--- src/rtl/control_sequencer.sv ---
// Accumulator-machine instruction sequencer: fetch/decode/exec/mem FSM with zero flag.
// Optional single-step gating when STEP_EN is defined (adds the step input and a WAIT state).
module control_sequencer #(
  parameter int          PROG_AW  = 8,
  parameter int unsigned RESET_PC = 0
) (
  input  logic               clk,
  input  logic               reset,
  input  logic               start,
`ifdef STEP_EN
  input  logic               step,
`endif
  output logic [PROG_AW-1:0] prog_addr,
  input  logic [19:0]        prog_data,
  output logic [15:0]        arg,
  output logic               ctl_arg,
  output logic               ctl_nad,
  output logic               ctl_shl,
  output logic               ctl_shr,
  output logic               ctl_read,
  output logic               ctl_write,
  output logic               ctl_acc,
  input  logic               is_zero,
  output logic               halted,
  output logic               busy
);

  localparam logic [PROG_AW-1:0] RST_PC = PROG_AW'(RESET_PC);
  localparam logic [PROG_AW-1:0] ONE    = PROG_AW'(1);

  localparam logic [3:0] OP_NOP  = 4'h0;
  localparam logic [3:0] OP_LDI  = 4'h1;
  localparam logic [3:0] OP_LD   = 4'h2;
  localparam logic [3:0] OP_ST   = 4'h3;
  localparam logic [3:0] OP_NAND = 4'h4;
  localparam logic [3:0] OP_SHL  = 4'h5;
  localparam logic [3:0] OP_SHR  = 4'h6;
  localparam logic [3:0] OP_JMP  = 4'h7;
  localparam logic [3:0] OP_JZ   = 4'h8;
  localparam logic [3:0] OP_JNZ  = 4'h9;
  localparam logic [3:0] OP_HALT = 4'hF;

  typedef enum logic [2:0] {
    S_IDLE,
    S_FETCH,
    S_DECODE,
    S_EXEC,
    S_MEM,
    S_HALT,
    S_WAIT
  } state_t;

`ifdef STEP_EN
  localparam state_t S_NEXT = S_WAIT;
`else
  localparam state_t S_NEXT = S_FETCH;
`endif

  state_t             state;
  state_t             state_nx;
  logic [PROG_AW-1:0] pc;
  logic [PROG_AW-1:0] pc_nx;
  logic [19:0]        ir;
  logic [19:0]        ir_nx;
  logic               zf;
  logic               zf_nx;
  logic [3:0]         op;
  logic [PROG_AW-1:0] tgt;
  logic [PROG_AW-1:0] pc_inc;

  assign op        = ir[19:16];
  assign tgt       = ir[PROG_AW-1:0];
  assign pc_inc    = pc + ONE;
  assign prog_addr = pc;
  assign halted    = (state == S_HALT);
  assign busy      = (state == S_FETCH) || (state == S_DECODE)
                  || (state == S_EXEC)  || (state == S_MEM);

  always_ff @(posedge clk) begin
    if (reset) begin
      state <= S_IDLE;
      pc    <= RST_PC;
      ir    <= '0;
      zf    <= 1'b0;
    end else begin
      state <= state_nx;
      pc    <= pc_nx;
      ir    <= ir_nx;
      zf    <= zf_nx;
    end
  end

  always_comb begin
    state_nx  = state;
    pc_nx     = pc;
    ir_nx     = ir;
    zf_nx     = zf;
    arg       = '0;
    ctl_arg   = 1'b0;
    ctl_nad   = 1'b0;
    ctl_shl   = 1'b0;
    ctl_shr   = 1'b0;
    ctl_read  = 1'b0;
    ctl_write = 1'b0;
    ctl_acc   = 1'b0;

    unique case (state)
      S_IDLE: begin
        if (start) state_nx = S_NEXT;
      end
      S_FETCH: begin
        state_nx = S_DECODE;
      end
      S_DECODE: begin
        ir_nx    = prog_data;
        state_nx = S_EXEC;
      end
      S_EXEC: begin
        arg      = ir[15:0];
        state_nx = S_NEXT;
        pc_nx    = pc_inc;
        unique case (op)
          OP_LDI: begin
            ctl_arg = 1'b1;
            ctl_acc = 1'b1;
          end
          OP_LD, OP_NAND: begin
            ctl_read = 1'b1;
            state_nx = S_MEM;
            pc_nx    = pc;
          end
          OP_ST: ctl_write = 1'b1;
          OP_SHL: begin
            ctl_shl = 1'b1;
            ctl_acc = 1'b1;
          end
          OP_SHR: begin
            ctl_shr = 1'b1;
            ctl_acc = 1'b1;
          end
          OP_JMP: pc_nx = tgt;
          OP_JZ: begin
            if (zf) pc_nx = tgt;
          end
          OP_JNZ: begin
            if (!zf) pc_nx = tgt;
          end
          OP_HALT: begin
            state_nx = S_HALT;
            pc_nx    = pc;
          end
          OP_NOP: ;
          default: ;
        endcase
      end
      S_MEM: begin
        arg      = ir[15:0];
        ctl_read = 1'b1;
        ctl_acc  = 1'b1;
        ctl_nad  = (op == OP_NAND);
        pc_nx    = pc_inc;
        state_nx = S_NEXT;
      end
      S_HALT: begin
        // pc keeps pointing at the HALT word until restarted
        if (start) begin
          pc_nx    = RST_PC;
          zf_nx    = 1'b0;
          state_nx = S_NEXT;
        end
      end
      S_WAIT: begin
`ifdef STEP_EN
        if (step) state_nx = S_FETCH;
`else
        state_nx = S_IDLE;
`endif
      end
      default: state_nx = S_IDLE;
    endcase

    if (ctl_acc) zf_nx = is_zero;
  end

endmodule

--- config.mk ---
export PLATFORM = asap7
export DESIGN_NAME = control_sequencer
export DESIGN_NICKNAME = d
export VERILOG_FILES = /design/src/rtl/control_sequencer.sv
export SDC_FILE = /design/constraint.sdc
export NUM_CORES = 1
export LEC_CHECK = 0
export BUFFER_PORTS_ARGS = -buffer_cell BUFx2_ASAP7_75t_R
export CAP_MARGIN = 20
export CORE_MARGIN = 0.5
export CORE_UTILIZATION = 55
export CORNER = TC
export DETAILED_ROUTE_END_ITERATION = 10
export GPL_TIMING_DRIVEN = 1
export PLACE_DENSITY = 0.82
export SLEW_MARGIN = 15
export SYNTH_ARGS = -nofsm -noshare
export SYNTH_HDL_FRONTEND = slang
export SYNTH_SLANG_ARGS = --single-unit
--- constraint.sdc ---
# times in ps, capacitances in fF
create_clock -name clk -period 720 [get_ports clk]
set_clock_uncertainty 5 [all_clocks]
set_input_delay 72 -clock clk [delete_from_list [all_inputs] [get_ports clk]]
set_output_delay 72 -clock clk [all_outputs]
set_load 2 [all_outputs]
# Word level (Yosys, flattened, before mapping)
# Index checks and enable logic that the tools add are counted.
# Widths: inputs -> output; s select.
# op_classes
mul	0
n_div	0
mux	25
addsub	1
eq_ne	18
reduce_logical	14
shifts	0
bitwise_logic	0
n_lt_le_gt_ge	0
# op_table
op	n
$pmux 8 s4	1
$mux 8	3
$pmux 8 s3	1
$eq 4x3->1 const B	4
$mux 16	1
$pmux 3 s5	1
$mux 1	14
$eq 4x4->1 const B	3
$add 8x1->8 const B	1
$eq 4x2->1 const B	2
$eq 3x2->1 const B	2
$eq 3x3->1 const B	2
$pmux 3 s2	1
$reduce_or 2->1	3
$reduce_or 3->1	2
$eq 4x1->1 const B	1
$ne 2x2->1 const B	2
$pmux 1 s2	2
$reduce_bool 2->1	2
$eq 3x1->1 const B	1
$logic_not 3->1	1
$logic_or 1x1->1	3
$mux 3	1
$reduce_and 3->1	1
other kinds (3)	3
# totals
out_inout_bits	33
memories	0
register_bits	32
elab_cells	62
latchBits	0
mem_bits_rw	0
mem_bits_ro	0

# Depth between registers and ports, before layout
# Gate-level depths: netlist of the first run.
# depth
ltp_word	6
ltp_mapped	8
depth_no_buf	6

# Least setup slack after synthesis of the first run
# Ideal clock, no wire load.
# synth_path
path_kind	register to output
start	register state[1]
end	output arg[10]
path_slack_ps	398.2
t_required_ps	643.0
t_arrival_ps	244.8
path_stages_with_launch	7
n_path_buf	2
cell_sequence	DFFHQNx1 > INVx3 > AND3x1 > BUFx2 > NOR2x1 > BUFx2 > NOR2x1
# synth_between
elab_chain_len	3
# synth_lines
element	line_no	text
start, declared	59	state_t state;
start signal, assigned	86	state <= state_nx;
$eq 3x2->1 or $eq 3x3->1 (tied branches)	107	unique case (state)
$reduce_or 2->1 (no line) (*)	n/a	
$mux 16 (*)	107	
end, declared	15	output logic [15:0] arg,
# Every way passes the cells marked *; elsewhere a longest branch is shown, timed or not.

# Final worst setup path of the first run
# layout_path
start	register state[1]
end	output arg[7]
# The elaborated chain is that of the path after synthesis.

==> results.md, run 1 <==
* Clk sinks at 32
* Final Cycle Share at approximately three fifths
* Die area at ~62 sq um
* Final Max Tran Viols at 0
* Routability congestion estimate at 0.514
* Final WL at roughly 470 microns
* Initial Util at a little under three fifths
* Average wire per standard cell at roughly 1.5 microns
* DRC viols at 0
* Die height at about 8 microns
* Routed Antenna Nets at 0
* Layout Area Growth over Synthesis at 19.7%
* Share of the synthesized area in the top cell type at around 36%
* Minimum clock period at roughly 420 ps
* CTS Hold Bufs at 0
* Number of global-route vias before repair at approximately 1900
* HP Class: in -> reg
* Most common cell in the netlist: DFFHQNx1
* Power Total at 0.168 mW
* Worst-Skew Late Latency at approximately 50 ps
* Cts repair resizes at 0
* CP Cell Sequence: INVx3 -> AND3x1 -> NOR2x1 -> NOR2x1 -> BUFx2
* Leading area contributor after synthesis: DFFHQNx1
* Max incr delay on CP at approximately 89 ps
* Synth unique cells at 31
* Antenna diode count at 0
* Critical Path Fanout Max at 16
* FMAX at 2.38 GHz
* Synth Net Count at between 200 and 250
* Crit-path slowest cell: NOR2x1
* Pin count of the biggest net entering global routing at slightly above 40
* Core footprint at roughly 46 sq um
* GRT Util Overall at about a tenth
* Clk root buf: BUFx2
* CTS max path bufs at 2
* GR Overflow Total at 0
* #FFs+latches synth at 32
* Required time worst endpoint at 643 ps
* Ys async rst share at 0%
* CTS buffer count at 5
* First-pass GRT wire length at between 700 and 800 microns
* Warnings from Yosys at 1
* Max cap viols at 0
* CP startpoint kind: flip-flop
* Most used DFF post-synth: DFFHQNx1
* Vias per cell at between 6 and 7
* Crit path capture type: output port
* Post-DP HPWL at ~350 microns
* FP Rows at 25
* Share of the yosys chip area belonging to registers at 36.0%
* Status: complete, no violations
* Post-synthesis adder-cell area fraction at 0%
* Worst-margin pin slew at 183 ps
* Final-report hold violation count at 0
* Cell area after synthesis at around 26 sq um
* Total number of vias at between 1500 and 2000
* H-tree levels at 2
* Setup TNS at 0 ps
* CP dominant cell by count: NOR2x1
* Share of cells above drive strength 1 at about 46%
* Unrepaired setup endpoints after global routing: false
* Filler Cell Count at 255
* Xor and xnor area share after synthesis at 3.77%
* Post-synthesis simple-gate area fraction at 28.2%
* Largest family of logic cells by synthesized area: simple AND/OR/NAND/NOR gates
* Setup violations, final at 0
* Slew headroom at 42.8%
* Worst-path clk slew at around 32 ps
* Worst Path Arrival at around 340 ps
* CTS tree: done
* Worst vdd ir at 1110 uV
* Synthesized area per cell at around 0.13 sq um
* Postcts setup bufs at 0
* Top Ports at 57
* DRT iter0 DRCs at 44
* Synth cell count leaders: DFFHQNx1 (32), OA211x2 (28), NAND2x1 (22), NOR2x1 (22), INVx1 (19)
* Compound-gate portion of the synthesized area at 23.7%
* Die X-Extent at 7.86 microns
* Leakage at roughly 29 nW
* 1st-pass router iterations at 2
* Top cells by area, synth: DFFHQNx1 (36%), OA211x2 (13%), NAND2x1 (7.4%), NOR2x1 (7.4%), AND2x2 (3.7%)
* Mapped Cells at between 200 and 250
* Fin nets at 279
* Port bufs at 56
* Power per cell area at between 5000 and 6000 mW/mm^2
* Critical Setup Path Class: reg -> out
## layout make-up
class,count,area (sq um),share of cell area [%]
Clock buffer,7,0.642,2.07
Clock inverter,1,0.0729,0.235
Inverter,20,0.904,2.92
Multi-Input combinational cell,139,14.4,46.5
Sequential cell,32,9.33,30.1
Tap cell,50,1.46,4.70
Timing Repair Buffer,57,4.17,13.5
## cells in the final DEF (no fill, tap or decap), types with 2 or more instances in the layout
cell type / count
INVx1: 19
NOR2x1: 22
XNOR2x2: 2
OA21x2: 4
AOI21x1: 2
OR2x2: 2
AND4x1: 5
AND2x2: 11
OA211x2: 28
OR4x1: 3
AOI211x1: 2
OAI21x1: 3
OR3x1: 8
AO32x1: 4
AO21x1: 6
INVx3: 2
XOR2x2: 3
AND3x1: 3
DFFHQNx1: 32
BUFx2: 62
NAND2x1: 22
## where the power goes
| group | switching (mW) | internal [mW] | leakage [nW] | total, mW |
|---|---|---|---|---|
| logic | 0.0249 | 0.0285 | 20.8 | 0.0533 |
| registers | 0.0128 | 0.0686 | 7.11 | 0.0814 |
| clock network | 0.0182 | 0.0148 | 0.793 | 0.0330 |
## metrics by stage
stage	std cells	area [sq um]	utilization, %	worst slack, ps	hold slack (ps)
3_3_place_gp	298	30.3	65.9	365	65.2
3_5_place_dp	298	30.3	65.9	363	65.6
4_1_cts	306	31.0	67.5	301	19.5
5_1_grt	306	31.0	67.5	284	16.3
6_report	306	31.0	67.5	301	20.6
2_1_floorplan	205	25.9	-	398	62.7
## final timing paths
kind,from,endpoint,slack (ps),cells after the start
max,state[1],arg[7],301,5
min,reset,prog_addr[4],21,2
max reg2reg,ir[18],prog_addr[0],401,6
min reg2reg,prog_addr[7],prog_addr[7],65,2
## logic make-up (layout without fill, tap and decap cells)
kind of cell,count (synthesis),in the layout
simple gates,80,80
compound gates,53,53
buf+inv,34,85
flops,32,32
xor+xnor,6,6
## metal layers
metal	up-vias	global-route usage (%)	wire length [microns]
M4	36	3.78	50
M2	1011	21.3	176
M6	0	0	0
M7	-	0	0
M3	135	19.0	216
M5	0	5.00	30
M1	807	-	-
## critical path, delay by kind of cell, from the launching register on
| family | cells | cell delay (ps) |
|---|---|---|
| AND/OR/NAND/NOR | 3 | 155 |
| flip-flops | 1 | 81 |
| buffers and inverters | 2 | 47 |
## flip-flops by register name, indices dropped and copies added (netlist names)
register and cells:
ir 20, prog_addr 8, state 3, zf 1
(Power assumes the default switching activity.)
==> run 2, diff against run 1 <==
CORE_UTILIZATION = 48   (was 55)
PLACE_DENSITY = 0.76   (was 0.82)
clock period = 345 ps   (was 720 ps; I/O delays follow)
==> results.md, run 2 (synthesis gave the netlist of run 1 again) <==
* Status: complete, no violations
* FP Rows at 27 (+8.0%)
* Clock power frac at 23.6% (+3.9 points)
* Clk sinks at 32 (unchanged)
* CTS max path bufs at 2 (unchanged)
* Net Sw Frac at 31.1% (-2.2 points)
* Critical Setup Path Class: reg -> out
* Critical Path Fanout Max at 16 (unchanged)
* Most frequent cells in the layout: BUFx2 (73), DFFHQNx1 (30), OA211x2 (28), NOR2x1 (22), NAND2x1 (22)
* Clk root buf: BUFx2
* Worst-path clk slew at 32 ps (about the same)
* Layout Area Growth over Synthesis at 26.5%
* DRC viols at 0 (unchanged)
* Power per cell area at 11500 mW/mm^2 (+110%)
* H-tree levels at 2 (unchanged)
* Internal power at 0.260 mW (+130%)
* Vias per cell at 6.20 (-4.6%)
* Antenna diode count at 0 (unchanged)
* Wire length on M2 at 198 microns (+13%)
* Fin nets at 295 (+5.7%)
* Final Cycle Share at a little over nine tenths
* Final Max Tran Viols at 0 (unchanged)
* Initial Util at 48.7% (-7.7 points)
* First-pass GRT wire length at 775 microns (+1.0%)
* Power Total at 0.378 mW (+130%)
* Final-report hold violation count at 0 (unchanged)
* CP startpoint kind: flip-flop
* R2R setup slack at 35 ps (-365 ps)
* Unrepaired setup endpoints after global routing: false
* Final WL at 470 microns (-0.63%)
* Slew headroom at 46.2% (+3.4 points)
* Top Ports at 57 (unchanged)
* Number of flip-flops under the largest register name at 20 (unchanged)
* Die area at 69.6 sq um (+13%)
* Routed Antenna Nets at 0 (unchanged)
* Setup TNS at 0 ps (unchanged)
* Max cap viols at 0 (unchanged)
* HP Class: in -> reg
* DR WL M3 at 211 microns (-2.3%)
* Worst-margin pin slew at 172 ps (-10.8 ps)
* Filler Cell Count at 292 (+15%)
* Sequential share of power at 44.4% (-4.1 points)
* Leakage at 31.2 nW (+8.6%)
* GR Overflow Total at 0 (unchanged)
* Routability congestion estimate at 0.507 (-1.4%)
* Core footprint at 53.1 sq um (+16%)
* CTS tree: done
* Worst Path Arrival at 292 ps (-51 ps)
* Die X-Extent at 8.34 microns (+6.1%)
* Worst vdd ir at 2240 uV (+100%)
* Port bufs at 56 (unchanged)
* 1st-pass router iterations at 3 (+1)
* DRT iter0 DRCs at 38 (-14%)
* M4 WL post-DR at 39 microns (-22%)
* CP Cell Sequence: INVx3 -> AND3x2 -> NOR2x1 -> BUFx5 -> NOR2x1 -> BUFx2
* CTS buffer count at 5 (unchanged)
* Psw at 0.117 mW (+110%)
* Post-DP HPWL at 346 microns (about the same)
* Total number of vias at 2021 (+1.6%)
* GRT Util Overall at 8.92% (-1.1 points)
* Crit path capture type: output port
* CP dominant cell by count: NOR2x1
* Worst-Skew Late Latency at 52 ps (about the same)
* Share of cells above drive strength 1 at 50.7% (+4.3 points)
* Die height at 8.34 microns (+6.1%)
* Biggest register: ir
* Most common cell after layout, fill and taps aside: BUFx2
* Combinational Power Share at 32.0% (+0.2 points)
* Pin count of the biggest net entering global routing at 33 (-20%)
* Setup violations, final at 0 (unchanged)
* FMAX at 3.02 GHz
* Required time worst endpoint at 306 ps (-338 ps)
* Number of global-route vias before repair at 1849 (-2.3%)
* Average wire per standard cell at 1.44 microns (-6.7%)
* Minimum clock period at roughly 330 ps
* Crit-path slowest cell: DFFHQNx2
* Max incr delay on CP at 80 ps (-9 ps)
run 2: path summary, 6_finish.rpt:
path,from,to,cells after the start
setup / recovery,state[1],arg[6],6
hold / removal,prog_data[10],ir[10],2
setup reg to reg,ir[16],prog_addr[5],6
hold reg to reg,prog_addr[7],prog_addr[7],2
run 2: final cells by class:
class | count | area, sq um | share of cell area (%)
sequential | 32 | 9.36 | 28.6
timing repair buffer | 73 | 5.50 | 16.8
inverter | 20 | 0.904 | 2.76
clock buffer | 8 | 0.991 | 3.03
multi-input combinational | 139 | 14.4 | 44.1
tap | 54 | 1.57 | 4.81
run 2: worst max-delay path, delay by kind of cell (launching register included):
family	cells	cell delay, ps
DFF	1	80
buffers and inverters	3	77
and+or+nand+nor	3	74
run 2: stage by stage:
stage               worst slack, ps  hold slack, ps  utilization [%]  instance area (sq um)  instances
floorplan                      59.7            25.2                -                   25.9        205
global placement               41.4            43.4             58.0                   30.8        306
detailed placement             36.5            44.3             58.0                   30.8        306
CTS                            7.59          0.0860             60.0                   31.9        315
global route                  0.691            1.38             61.6                   32.8        326
finish                         13.8            4.85             61.6                   32.8        326
run 2: power groups by stage:
stage	registers [mW]	clock network, mW	logic, mW
after global placement	0.173	0	0.116
final	0.168	0.0893	0.121
after global routing	0.169	0.0933	0.127
after floorplan	0.166	0	0.108
after CTS	0.168	0.0902	0.117
after detailed placement	0.172	0	0.117
run 2: timing repair:
item | 4_1_cts | 5_1_grt
resized for setup | 2 | 3
endpoints found under the hold margin | 1 | 10
pin swaps | 0 | 0
endpoints found under the setup margin | 14 | 15
setup buffers | 0 | 1
hold buffers | 1 | 10
run 2: metal layers:
metal / part of all wire [%] / global-route usage [%]
M2: 42 / 20.9
M3: 45 / 16.0
M4: 8.3 / 3.89
M5: 4.0 / 3.05
M6: 0 / 0
M7: 0 / 0
==> run 3, diff against run 2 <==
ABC_AREA = 1   (was unset)
CORE_UTILIZATION = 49   (was 48)
==> results.md, run 3 <==
* Port bufs at 56 (unchanged)
* Synthesized area per cell at 0.116 sq um (-8.2%)
* GR Overflow Total at 0 (unchanged)
* Final Max Tran Viols at 0 (unchanged)
* Worst-margin pin slew at 128 ps (-43.9 ps)
* CTS buffer count at 5 (unchanged)
* Most common cell in the netlist: INVx1
* Routed Antenna Nets at 0 (unchanged)
* Synth unique cells at 27 (-13%)
* DRT iter0 DRCs at 42 (+11%)
* CP startpoint kind: flip-flop
* Warnings from Yosys at 1 (unchanged)
* Synth Net Count at 273 (+19%)
* FMAX at 3.02 GHz (+0.15%)
* Crit path capture type: output port
* Biggest register: ir
* Die area at 75.3 sq um (+8.1%)
* Leading area contributor after synthesis: DFFHQNx1
* Most used DFF post-synth: DFFHQNx1
* Layout Area Growth over Synthesis at 21.7%
* Pin count of the biggest net entering global routing at 23 (-30%)
* Number of flip-flops under the largest register name at 20 (unchanged)
* Required time worst endpoint at 306 ps (about the same)
* Placed cell areas at 34.1 sq um (+11%)
* Final-report hold violation count at 0 (unchanged)
* Final WL at 514 microns (+9.4%)
* Critical Path Fanout Max at 18 (+2)
* Max incr delay on CP at 67 ps (-13 ps)
* Mapped Cells at 249 (+21%)
* Core footprint at 57.6 sq um (+8.3%)
* Post-DP HPWL at 400 microns (+16%)
* Ys async rst share at 0% (unchanged)
* Initial Util at 50.2% (+1.4 points)
* Average wire per standard cell at 1.40 microns (-2.9%)
* Most common cell after layout, fill and taps aside: BUFx2
* CTS tree: done
* Crit-path slowest cell: DFFHQNx1
* HP Class: in -> reg
* Slew headroom at 59.9% (+14 points)
* Critical Setup Path Class: reg -> out
* Die height at 8.68 microns (+4.0%)
* CP Cell Sequence: INVx2 -> AND3x2 -> INVx4 -> NAND2x2 -> OAI21x1 -> INVx1 -> BUFx2
* First-pass GRT wire length at 876 microns (+13%)
* Die X-Extent at 8.68 microns (+4.0%)
* Total number of vias at 2186 (+8.2%)
* Cell area after synthesis at 28.9 sq um (+11%)
* Routability congestion estimate at 0.528 (+4.2%)
* Share of the yosys chip area belonging to registers at 32.3% (-3.7 points)
* Fin nets at 334 (+13%)
* GRT Util Overall at 8.94% (+0.018 points)
* Cts repair resizes at 0 (-2)
* Worst-path clk slew at 28 ps (-4 ps)
* Leakage at 33.6 nW (+7.8%)
* Clk root buf: BUFx2
* DRC viols at 0 (unchanged)
* Max cap viols at 0 (unchanged)
* H-tree levels at 2 (unchanged)
* Number of global-route vias before repair at 2132 (+15%)
* CP top delay family: simple AND/OR/NAND/NOR gates
* Synth cell count leaders: INVx1 (38), DFFHQNx1 (32), NOR2x1 (28)
* Top Ports at 57 (unchanged)
* Setup violations, final at 0 (unchanged)
* Final Cell Area at 35.1 sq um (+7.3%)
* Status: complete, no violations
* Clk sinks at 32 (unchanged)
* Worst Path Arrival at 291 ps (about the same)
* Worst-Skew Late Latency at 51 ps (about the same)
* Most frequent cells in the layout: BUFx2 (66), INVx1 (38), DFFHQNx1 (32), NOR2x1 (28), OR3x1 (23)
* Worst vdd ir at 1810 uV (-19%)
* #FFs+latches synth at 32 (unchanged)
* Minimum clock period at 331 ps (-0.508 ps)
* Unrepaired setup endpoints after global routing: false
* Final Cycle Share at 95.9% (-0.15 points)
* Antenna diode count at 0 (unchanged)
* CTS max path bufs at 2 (unchanged)
* 1st-pass router iterations at 3 (unchanged)
* Setup TNS at 0 ps (unchanged)
* Power per cell area at 7780 mW/mm^2 (-32%)
* Top cells by area, synth: DFFHQNx1 (32%), NOR2x1 (8.5%), OA211x2 (8.5%), OR3x1 (7.0%), AND2x2 (6.4%)
* Vias per cell at 5.96 (-3.9%)
* Buffers & Inverters on Critical Path at 4 (+1)
* Share of the synthesized area in the top cell type at 32.3% (-3.7 points)
* Share of cells above drive strength 1 at 41.8% (-8.9 points)
* FP Rows at 28 (+3.7%)
-- run 3: worst min-delay path, stage by stage --
cell and delay [ps]:
BUFx2 16, OR3x1 17, AOI21x1 9
-- run 3: path summary, 6_finish.rpt --
path | slack, ps | depth (start not counted) | end | from
setup / recovery | 14 | 7 | ctl_acc | state[2]
hold / removal | 5 | 3 | state[2] | start
hold reg to reg | 67 | 3 | prog_addr[3] | ir[3]
setup reg to reg | 27 | 9 | prog_addr[3] | state[2]
-- run 3: kinds of logic after synthesis --
group	share of synthesized area (%)
buffers and inverters	9.95
AO/OA/AOI/OAI	21.1
AND/OR/NAND/NOR	33.9
flip-flops	32.3
XOR/XNOR	2.78
-- run 3: cell type report --
cell class | count | area [sq um]
fillers | 331 | 22.4
clock buffers | 8 | 0.627
inverters | 41 | 1.91
well taps | 56 | 1.63
multi-input cells | 164 | 16.7
flip-flops and latches | 32 | 9.33
repair buffers | 66 | 4.97
-- run 3: through the flow --
stage	util (%)	setup slack [ps]	total power, mW	hold slack (ps)	cells
after floorplan	-	66.0	0.203	24.2	249
after global placement	59.3	51.1	0.215	43.2	354
after detailed placement	59.3	45.7	0.216	43.0	354
after CTS	60.7	6.30	0.274	2.96	365
after global routing	61.0	0.136	0.283	0.457	367
final	61.0	14.3	0.274	4.67	367
-- run 3: where the power goes --
group / internal, mW / leakage, nW / switching, mW
registers: 0.127 / 7.13 / 0.00751
logic: 0.0342 / 25.9 / 0.0440
clock network: 0.0256 / 0.614 / 0.0356
-- run 3: timing repair --
action / in CTS / in global routing
endpoints found under the setup margin: 0 / 1
hold buffers: 3 / 0
setup buffers: 0 / 3
endpoints found under the hold margin: 2 / 0
-- run 3: metal layers --
| layer | wire length, microns | share of wire (%) | track usage, % |
|---|---|---|---|
| M7 | 0 | 0 | 0 |
| M3 | 248 | 48 | 17.3 |
| M2 | 204 | 40 | 19.3 |
| M6 | 0 | 0 | 0 |
| M4 | 34 | 6.6 | 2.87 |
| M5 | 27 | 5.3 | 4.24 |
